**config.mk**
```make
export PLATFORM = ihp-sg13g2
export DESIGN_NAME = can_bit_destuff
export DESIGN_NICKNAME = d
export VERILOG_FILES = /design/src/rtl/can_pkg.sv /design/src/rtl/can_rx_sync.sv /design/src/rtl/can_bit_destuff.sv
export SDC_FILE = /design/constraint.sdc
export NUM_CORES = 1
export LEC_CHECK = 0
export ABC_AREA = 1
export BUFFER_PORTS_ARGS = -buffer_cell sg13g2_buf_2
export CORE_MARGIN = 20
export CORE_UTILIZATION = 54
export DETAILED_ROUTE_END_ITERATION = 7
export PLACE_DENSITY = 0.77
export SYNTH_ARGS = -nofsm -noshare
export SYNTH_HDL_FRONTEND = slang
export SYNTH_SLANG_ARGS = --single-unit
```
**constraint.sdc**
```tcl
create_clock -name clk -period 0.98 [get_ports clk]
set_input_delay 0.196 -clock clk [delete_from_list [all_inputs] [get_ports clk]]
set_output_delay 0.196 -clock clk [all_outputs]
set_load 0.02 [all_outputs]
```
**src/rtl/can_pkg.sv**
```systemverilog
// can_pkg -- shared types and constants for the CAN bit destuffer.
// Holds the receiver state encoding, the bit-stuffing run limit and the
// bus-idle / end-of-frame recessive bit counts.
package can_pkg;

  // Receiver states: wait for bus idle, wait for SOF, inside a frame.
  typedef enum logic [1:0] {
    INTEGRATE = 2'd0,
    IDLE      = 2'd1,
    FRAME     = 2'd2
  } can_state_e;

  // Five equal bits in a row force a complementary stuff bit.
  localparam int STUFF_LIMIT   = 5;
  // Recessive bit times needed before the bus is considered idle.
  localparam int IDLE_BITS     = 11;
  // Recessive samples (outside the stuffed region) that end a frame.
  localparam int EOF_RECESSIVE = 10;

  localparam int RUN_W = 3;

  // Run-length increment that saturates at the stuffing limit.
  function automatic logic [RUN_W-1:0] run_inc(input logic [RUN_W-1:0] cnt);
    logic [RUN_W-1:0] res;
    if (cnt >= RUN_W'(STUFF_LIMIT)) begin
      res = RUN_W'(STUFF_LIMIT);
    end else begin
      res = cnt + RUN_W'(1);
    end
    return res;
  endfunction

endpackage

```
**src/rtl/can_rx_sync.sv**
```systemverilog
// can_rx_sync -- brings the asynchronous CAN line into the clk domain.
// Two flops resolve metastability, a third holds the previous synchronized
// value so a recessive-to-dominant (1->0) transition can be flagged.
// All flops reset to recessive so no false edge appears after reset.
module can_rx_sync
  import can_pkg::*;
(
  input  logic clk,
  input  logic rst,
  input  logic rx_raw,
  output logic rx_s,
  output logic fall
);

  logic r_meta;
  logic r_sync;
  logic r_prev;

  // Synchronizer chain plus edge-history register.
  always_ff @(posedge clk) begin
    if (rst) begin
      r_meta <= 1'b1;
      r_sync <= 1'b1;
      r_prev <= 1'b1;
    end else begin
      r_meta <= rx_raw;
      r_sync <= r_meta;
      r_prev <= r_sync;
    end
  end

  assign rx_s = r_sync;
  assign fall = r_prev & ~r_sync;

endmodule

```
**src/rtl/can_bit_destuff.sv**
```systemverilog
// can_bit_destuff -- CAN receive bit timing and destuffing.
// Synchronizes the line, waits for bus idle, hard-syncs on SOF, soft-resyncs
// on later falling edges, samples once per bit and strips stuff bits while
// the downstream stage reports the stuffed region.
// Optional feature macro: CAN_STUFF_ERR_EN -- when defined, a stuff violation
// pulses stuff_err and aborts the frame; otherwise stuff_err is tied low and
// the offending bit is dropped silently.
module can_bit_destuff
  import can_pkg::*;
#(
  parameter int BIT_CLKS   = 16,
  parameter int SAMPLE_CLK = 11,
  parameter int SJW_CLKS   = 2
) (
  input  logic clk,
  input  logic rst,
  input  logic rx_raw,
  input  logic stuff_en,
  output logic bit_valid,
  output logic bit_val,
  output logic sof,
  output logic frame_active,
  output logic stuff_err
);

  localparam int PH_W     = $clog2(BIT_CLKS);
  localparam int INT_CLKS = IDLE_BITS * BIT_CLKS;
  localparam int INT_W    = $clog2(INT_CLKS + 1);
  localparam int EOF_W    = 4;

  localparam logic [PH_W-1:0]  PH_LAST   = PH_W'(BIT_CLKS - 1);
  localparam logic [PH_W-1:0]  PH_SAMPLE = PH_W'(SAMPLE_CLK);
  localparam logic [PH_W-1:0]  PH_SJW    = PH_W'(SJW_CLKS);
  localparam logic [INT_W-1:0] INT_LAST  = INT_W'(INT_CLKS - 1);
  localparam logic [EOF_W-1:0] EOF_LAST  = EOF_W'(EOF_RECESSIVE - 1);

  // Synchronized line and falling-edge flag.
  logic w_rx_s;
  logic w_fall;

  can_rx_sync u_sync (
    .clk    (clk),
    .rst    (rst),
    .rx_raw (rx_raw),
    .rx_s   (w_rx_s),
    .fall   (w_fall)
  );

  // State and counters.
  can_state_e       r_state,        w_state_next;
  logic [PH_W-1:0]  r_phase,        w_phase_next;
  logic [INT_W-1:0] r_int_cnt,      w_int_cnt_next;
  logic [RUN_W-1:0] r_run_cnt,      w_run_cnt_next;
  logic             r_run_val,      w_run_val_next;
  logic [EOF_W-1:0] r_eof_cnt,      w_eof_cnt_next;
  logic             r_first,        w_first_next;
  logic             r_resynced,     w_resynced_next;
  logic             r_last_smp,     w_last_smp_next;

  // Registered outputs.
  logic r_bit_valid,    w_bit_valid_next;
  logic r_bit_val,      w_bit_val_next;
  logic r_sof,          w_sof_next;
  logic r_frame_active, w_frame_active_next;
  logic r_stuff_err,    w_stuff_err_next;

  // Decoded timing events inside a frame.
  logic w_sample_pt;
  logic w_resync_ok;

  assign w_sample_pt = (r_phase == PH_SAMPLE);

  // Soft resync only for a 1->0 edge away from the bit start and the sample
  // point, once between samples, and only when the last bit was recessive
  // (an edge after a dominant sample cannot be a genuine bit boundary).
  assign w_resync_ok = w_fall && (r_phase != '0) && (r_phase != PH_SAMPLE) &&
                       !r_resynced && r_last_smp;

  // Next-state, counter and output decode.
  always_comb begin
    w_state_next        = r_state;
    w_phase_next        = r_phase;
    w_int_cnt_next      = r_int_cnt;
    w_run_cnt_next      = r_run_cnt;
    w_run_val_next      = r_run_val;
    w_eof_cnt_next      = r_eof_cnt;
    w_first_next        = r_first;
    w_resynced_next     = r_resynced;
    w_last_smp_next     = r_last_smp;
    w_bit_valid_next    = 1'b0;
    w_bit_val_next      = 1'b0;
    w_sof_next          = 1'b0;
    w_frame_active_next = r_frame_active;
    w_stuff_err_next    = 1'b0;

    unique case (r_state)
      INTEGRATE: begin
        w_frame_active_next = 1'b0;
        if (w_rx_s) begin
          if (r_int_cnt == INT_LAST) begin
            w_state_next   = IDLE;
            w_int_cnt_next = '0;
          end else begin
            w_int_cnt_next = r_int_cnt + INT_W'(1);
          end
        end else begin
          w_int_cnt_next = '0;
        end
      end

      IDLE: begin
        w_frame_active_next = 1'b0;
        // Hard sync: the SOF edge defines phase 0 and opens a dominant run.
        if (w_fall) begin
          w_state_next    = FRAME;
          w_phase_next    = '0;
          w_run_cnt_next  = RUN_W'(1);
          w_run_val_next  = 1'b0;
          w_eof_cnt_next  = '0;
          w_first_next    = 1'b1;
          w_resynced_next = 1'b0;
          w_last_smp_next = 1'b0;
        end
      end

      FRAME: begin
        // Free-running bit phase.
        if (r_phase == PH_LAST) begin
          w_phase_next = '0;
        end else begin
          w_phase_next = r_phase + PH_W'(1);
        end

        // Phase correction limited to SJW, in either direction.
        if (w_resync_ok) begin
          w_resynced_next = 1'b1;
          if (r_phase < PH_SAMPLE) begin
            // Edge arrived late: pull the phase back.
            w_phase_next = (r_phase > PH_SJW) ? (r_phase - PH_SJW) : '0;
          end else if ((PH_LAST - r_phase) < PH_SJW) begin
            // Edge slightly early and within reach: start the new bit now.
            w_phase_next = '0;
          end else begin
            // Edge early beyond SJW: advance by the maximum allowed.
            w_phase_next = r_phase + PH_SJW;
          end
        end

        if (w_sample_pt) begin
          w_resynced_next = 1'b0;
          w_last_smp_next = w_rx_s;

          if (r_first) begin
            // SOF: the run was already opened at hard sync.
            w_first_next        = 1'b0;
            w_bit_valid_next    = 1'b1;
            w_bit_val_next      = 1'b0;
            w_sof_next          = 1'b1;
            w_frame_active_next = 1'b1;
          end else if (stuff_en) begin
            w_eof_cnt_next = '0;
            if (r_run_cnt == RUN_W'(STUFF_LIMIT)) begin
              if (w_rx_s != r_run_val) begin
                // Genuine stuff bit: swallow it, it opens a new run.
                w_run_cnt_next = RUN_W'(1);
                w_run_val_next = w_rx_s;
              end else begin
`ifdef CAN_STUFF_ERR_EN
                // Sixth equal bit: abort and re-integrate. This path wins
                // over any end-of-frame handling below.
                w_stuff_err_next    = 1'b1;
                w_state_next        = INTEGRATE;
                w_int_cnt_next      = '0;
                w_frame_active_next = 1'b0;
`else
                // Sixth equal bit tolerated: drop it and restart the run.
                w_run_cnt_next = RUN_W'(1);
`endif
              end
            end else begin
              w_bit_valid_next = 1'b1;
              w_bit_val_next   = w_rx_s;
              if (w_rx_s == r_run_val) begin
                w_run_cnt_next = run_inc(r_run_cnt);
              end else begin
                w_run_cnt_next = RUN_W'(1);
                w_run_val_next = w_rx_s;
              end
            end
          end else begin
            // Unstuffed region: every bit passes; the run is cleared so the
            // first stuffed bit afterwards begins counting from scratch.
            w_bit_valid_next = 1'b1;
            w_bit_val_next   = w_rx_s;
            w_run_cnt_next   = '0;
            w_run_val_next   = w_rx_s;
            if (w_rx_s) begin
              if (r_eof_cnt == EOF_LAST) begin
                w_state_next        = IDLE;
                w_eof_cnt_next      = '0;
                w_frame_active_next = 1'b0;
              end else begin
                w_eof_cnt_next = r_eof_cnt + EOF_W'(1);
              end
            end else begin
              w_eof_cnt_next = '0;
            end
          end
        end
      end

      default: begin
        w_state_next = INTEGRATE;
      end
    endcase
  end

  // State, counter and output registers.
  always_ff @(posedge clk) begin
    if (rst) begin
      r_state        <= INTEGRATE;
      r_phase        <= '0;
      r_int_cnt      <= '0;
      r_run_cnt      <= '0;
      r_run_val      <= 1'b0;
      r_eof_cnt      <= '0;
      r_first        <= 1'b0;
      r_resynced     <= 1'b0;
      r_last_smp     <= 1'b0;
      r_bit_valid    <= 1'b0;
      r_bit_val      <= 1'b0;
      r_sof          <= 1'b0;
      r_frame_active <= 1'b0;
      r_stuff_err    <= 1'b0;
    end else begin
      r_state        <= w_state_next;
      r_phase        <= w_phase_next;
      r_int_cnt      <= w_int_cnt_next;
      r_run_cnt      <= w_run_cnt_next;
      r_run_val      <= w_run_val_next;
      r_eof_cnt      <= w_eof_cnt_next;
      r_first        <= w_first_next;
      r_resynced     <= w_resynced_next;
      r_last_smp     <= w_last_smp_next;
      r_bit_valid    <= w_bit_valid_next;
      r_bit_val      <= w_bit_val_next;
      r_sof          <= w_sof_next;
      r_frame_active <= w_frame_active_next;
      r_stuff_err    <= w_stuff_err_next;
    end
  end

  assign bit_valid    = r_bit_valid;
  assign bit_val      = r_bit_val;
  assign sof          = r_sof;
  assign frame_active = r_frame_active;
`ifdef CAN_STUFF_ERR_EN
  assign stuff_err    = r_stuff_err;
`else
  assign stuff_err    = 1'b0;
  // The error register is constant zero in this build.
  logic w_unused_err;
  assign w_unused_err = r_stuff_err;
`endif

endmodule

```
==> results.yml, run 1 <==
logic_synthesis:
  syn_avg_cell_area_um2: 13.9
  synth.distinct_cells: 25
  synth.most_common_cell: "nand2_1"
  syn_area_um2: 3280
  yosysTopAreaCell: "dfrbpq_1"
  ys_top_cells_by_area: "dfrbpq_1 (48%), nand2_1 (10%), a21oi_1 (6.6%)"
  syn_inst: 236
  synthFlopType: "dfrbpq_1"
  synth_common_cells: "nand2_1 (46), dfrbpq_1 (32), nor2_1 (29)"
  synth_top_area_frac: 0.478
  ys_warn_count: 1
  ys_seq_area_frac: 0.478
  synth-seq-cells: 32
sta:
  hold_violations: 0
  setup_viol: 3
  fin_skew_ns: 0.00701
  maxClockFrequency_mhz: 1000
  drv_slew: 0
  fin_ws_ns: -0.0175
  tightest_slew_ns: 0.216
  drv_fanout: 0
  hold_slack_ns: 0.144
  post-route-period-util: 1.02
  rsz0062_at_grt: "yes"
  slew_headroom: 0.914
  min_period_ns: 0.997
global_route:
  overflow: 0
  grt_pass1_vias: 1590
  grt_usage: 0.0541
  antenna_found_initial: 0
  grt_pass1_wl_mm: 8.42
  grt_max_degree: 9
floorplan:
  start_util: 0.587
  num_rows: 19
  die_x_um: 118
  io_pins: 9
  tap_cells: 0
  die_area_um2: 13900
  core_um2: 5580
  die_h_um: 118
placement:
  io_buffers: 7
  gp_congestion: 0.476
  post-dp-hpwl_mm: 3.91
detailed_routing:
  drc: 0
  first_pass_iters: 4
  drt_iter0_markers: 69
  routed_via_density: 5.08
  routed_wl_mm: 5.13
  avgRoutedWirePerCell_um: 16.2
  ant_nets: 0
  vias: 1610
final_layout:
  n_antenna_cell: 0
  fillers: 265
  fin_nets: 323
  drive_gt1_frac: 0.221
  area_delta_synth_final_pct: 24.4
setup_path:
  end_kind: "flip-flop"
  worstSetupPathType: "reg -> reg"
  cp.arrival_ns: 1.09
  cp_max_fo: 4
  worstPathRequired_ns: 1.07
  critPathLaunchType: "flip-flop"
cts:
  cts_root_buf: "buf_4"
  cts_tree: "built"
  cts_buffer_depth: 2
  clkLatencyLatePin_ns: 0.22
  hold_buffers: 0
  clock-sinks: 32
  cts_max_level: 3
  clk_pin_slew_ns: 0.04
  cts_buffers: 9
status:
  failed_checks: "negative setup slack"
  outcome: "finished with violations"
min_path:
  worstHoldPathType: "in -> reg"
power:
  total_power_mw: 3.79
  vdd_drop_max_uv: 15500
  power_density_nw_per_um2: 928
  p_leak_nw: 114
job:
  maxCapViolations: 0
layout make-up:
cell class                      count  area [µm²]  area share
Sequential cell                    32        1580       0.388
Multi-Input combinational cell    170        1570       0.384
Timing Repair Buffer               45         392      0.0960
Tie cell                           33         240      0.0587
Inverter                           28         169      0.0413
Clock buffer                        9         131      0.0320
power by group:
part           switching [mW]  internal, mW  total, mW
clock                   0.295         0.335      0.630
sequential             0.0760          1.99       2.07
combinational           0.627         0.464       1.09
cells in the final DEF, fill, tap and decap left out, types with 7 or more instances in the layout:
master,instances
buf_2,14
xnor2_1,7
inv_1,23
buf_1,28
dfrbpq_1,24
nand2_2,14
tiehi,32
a21oi_1,21
nand3_1,16
nor2_2,10
o21ai_1,9
nor2_1,24
nor3_1,8
dfrbpq_2,8
nand2_1,39
buf_4,10
timing repair:
action                                  CTS  global route
gates cloned                              0             0
setup buffers                             2             7
gates resized for setup                  11            23
endpoints found under the setup margin    7            23
pin swaps                                 5             8
final timing paths:
path	startpoint	end	slack [ns]	depth (start not counted)
worst min register to register	u_sync.r_meta	u_sync.rx_s	0.27	1
worst max-delay path	r_state[1]	r_run_cnt[1]	-0.02	7
worst min-delay path	rx_raw	u_sync.r_meta	0.14	2
worst max register to register	r_state[1]	r_run_cnt[1]	-0.02	7
state kept, by name (all words and copies together), names as in the netlist:
| name | flops |
|---|---|
| frame_active | 1 |
| u_sync.rx_s | 1 |
| sof | 1 |
| r_run_cnt | 3 |
| u_sync.r_meta | 1 |
| r_eof_cnt | 4 |
| r_state | 2 |
| bit_val | 1 |
| r_last_smp | 1 |
| r_phase | 4 |
| r_first | 1 |
| r_run_val | 1 |
| r_resynced | 1 |
| bit_valid | 1 |
| r_int_cnt | 8 |
| u_sync.r_prev | 1 |
metal layers:
layer	vias up	part of all wire	wire length, µm	track usage
Metal5	-	0	0	0
Metal4	0	0.021	106	0
Metal3	19	0.44	2250	0.0860
Metal2	681	0.54	2770	0.137
Metal1	910	-	-	-
through the flow:
stage	std cells	cell area (µm²)	utilization	TNS (ns)	setup slack (ns)
6_report	317	4080	0.731	-0.0314	-0.0175
5_1_grt	317	4080	0.731	-0.551	-0.0724
4_1_cts	310	3940	0.705	-0.00234	-0.00128
3_5_place_dp	299	3740	0.670	-0.0549	-0.0245
3_3_place_gp	299	3740	0.670	0	0.00401
2_1_floorplan	267	3510	-	0	0.00227
kinds of logic after synthesis:
group | synth area share
xor+xnor | 0.0310
other cells | 0.00442
buf+inv | 0.0636
simple gates | 0.327
flops | 0.478
compound gates | 0.0957
worst max-delay path, stage by stage, from the launching register on:
cell      delay (ns)
dfrbpq_2        0.20
inv_4           0.03
nor2_2          0.11
buf_2           0.13
nand3_1         0.17
nor2_1          0.10
nand2_1         0.07
a21oi_1         0.07
Note: power is estimated with default switching activity, not from simulation.
==> run 2, diff against run 1 <==
CORE_UTILIZATION = 56   (was 54)
CTS_BUF_LIST = sg13g2_buf_2   (was default)
PLACE_DENSITY = 0.79   (was 0.77)
==> run 2 against run 1 <==
The run still ends with negative setup slack unresolved. Highest routed layer unchanged. Global-route usage is 0.50 points higher. Register-to-register slack worse by 0.02 ns. Power is 3.7% lower. Fmax is 2.3% lower. Cell count is 2.2% higher. Critical path depth is 3 higher. Clock skew is 0.0055 ns higher.
==> results.yml, run 2 (synthesized netlist as in run 1, its figures left out) <==
final_layout:
  instances_no_fill: 324
  fin_nets: 330
  n_antenna_cell: 0
  reg.largest.list: "r_int_cnt (8), r_eof_cnt (4), r_phase (4)"
  layout_commonest_cell: "nand2_1"
  largest_reg_flops: 8
  final_cell_mix: "nand2_1 (38), buf_1 (37), tiehi (32), dfrbpq_1 (25)"
  multiInputGateArea_um2: 1560
  area_delta_synth_final_pct: 23.0
  largest_register: "r_int_cnt"
  drive_gt1_frac: 0.210
  fillers: 271
  seqCellArea_um2: 1580
sta:
  rsz0062_at_grt: "yes"
  finalSetupTns_ns: -0.171
  fin_ws_ns: -0.0410
  drv_slew: 0
  post-route-period-util: 1.04
  hold_violations: 0
  tightest_slew_ns: 0.220
  fin_skew_ns: 0.0125
  maxClockFrequency_mhz: 979
  setup_viol: 8
  min_period_ns: 1.02
  drv_fanout: 0
  slew_headroom: 0.912
cts:
  cts_tree: "built"
  clock-sinks: 32
  cts_buffer_depth: 2
  hold_buffers: 0
  cts_max_level: 3
  clk_pin_slew_ns: 0.05
  clkLatencyLatePin_ns: 0.25
  cts_buffers: 9
  cts_root_buf: "buf_2"
placement:
  place_inst: 301
  gp_congestion: 0.471
  post-dp-hpwl_mm: 4.06
  io_buffers: 7
  dpl_worst_slack_ns: -0.0513
global_route:
  grt_usage: 0.0591
  grt_max_degree: 9
  grt_pass1_wl_mm: 9.17
  grt_pass1_vias: 1642
  overflow: 0
  antenna_found_initial: 0
detailed_routing:
  drc: 0
  routed_wl_mm: 5.55
  ant_nets: 0
  first_pass_iters: 4
  drt_iter0_markers: 80
  routed_via_density: 5.34
  vias: 1731
  avgRoutedWirePerCell_um: 17.1
job:
  maxCapViolations: 0
setup_path:
  cp.arrival_ns: 1.14
  end_kind: "flip-flop"
  worstSetupPathType: "reg -> reg"
  worstPathRequired_ns: 1.09
  critPathLaunchType: "flip-flop"
  r2r_slack_ns: -0.04
  startpoint: "r_state[1]"
  crit_end: "r_eof_cnt[3]"
  reg2reg_from: "r_state[1]"
  cp_max_fo: 4
  regToRegEndpoint: "r_eof_cnt[3]"
  reg2regPathDepth: 10
floorplan:
  tap_cells: 0
  io_pins: 9
  die_h_um: 117
  die_area_um2: 13600
  core_um2: 5480
  start_util: 0.598
  die_x_um: 117
  num_rows: 19
status:
  outcome: "finished with violations"
  failed_checks: "negative setup slack"
min_path:
  worstHoldPathType: "in -> reg"
power:
  vdd_drop_max_uv: 10500
  p_leak_nw: 105
  power_density_nw_per_um2: 903
## run 2: power by group
| part | switching [mW] | internal (mW) |
|---|---|---|
| sequential | 0.0838 | 1.99 |
| combinational | 0.668 | 0.443 |
| clock | 0.282 | 0.179 |
| total | 1.03 | 2.61 |
## run 2: through the flow
| step | util | power [mW] | cell area [µm²] | hold WS [ns] |
|---|---|---|---|---|
| detailed placement | 0.685 | 2.98 | 3760 | 0.259 |
| finish | 0.736 | 3.64 | 4040 | 0.110 |
| CTS | 0.720 | 3.55 | 3950 | 0.101 |
| floorplan | - | 2.72 | 3510 | 0.253 |
| global route | 0.736 | 3.83 | 4040 | 0.0831 |
| global placement | 0.685 | 2.96 | 3760 | 0.255 |
## run 2: area by class of cell
type / count / area share
tie: 33 / 0.0594
multi-input combinational: 170 / 0.386
inverter: 28 / 0.0427
clock buffer: 9 / 0.0202
timing repair buffer: 52 / 0.100
sequential: 32 / 0.392
## run 2: worst min path at each step
stage	cells past startpoint	slack, ns	endpoint	from
after floorplan	1	0.25	u_sync.rx_s	u_sync.r_meta
after global placement	1	0.25	u_sync.rx_s	u_sync.r_meta
after detailed placement	1	0.26	u_sync.rx_s	u_sync.r_meta
after CTS	2	0.10	u_sync.r_meta	rx_raw
after global routing	2	0.08	u_sync.r_meta	rx_raw
final	2	0.11	u_sync.r_meta	rx_raw
## run 2: metal layers
metal / GRT usage / routed length [µm] / vias up
Metal5: 0 / 0 / -
Metal2: 0.158 / 2860 / 744
Metal3: 0.0872 / 2340 / 64
Metal1: - / - / 923
Metal4: 0 / 350 / 0
## run 2: what timing repair did
item	CTS	global route
gates resized for setup	12	21
endpoints found under the setup margin	12	25
pin swaps	7	14
endpoints found under the hold margin	0	0
setup buffers	11	5
## run 2: worst max-delay path: stages, from the launching register on
cell and delay, ns:
dfrbpq_2 0.21, inv_4 0.03, nor2_2 0.11, inv_4 0.06
nand2_2 0.04, nand2_2 0.05, nor2_2 0.09, buf_2 0.12
buf_1 0.08, nand2_2 0.05, a21oi_1 0.06
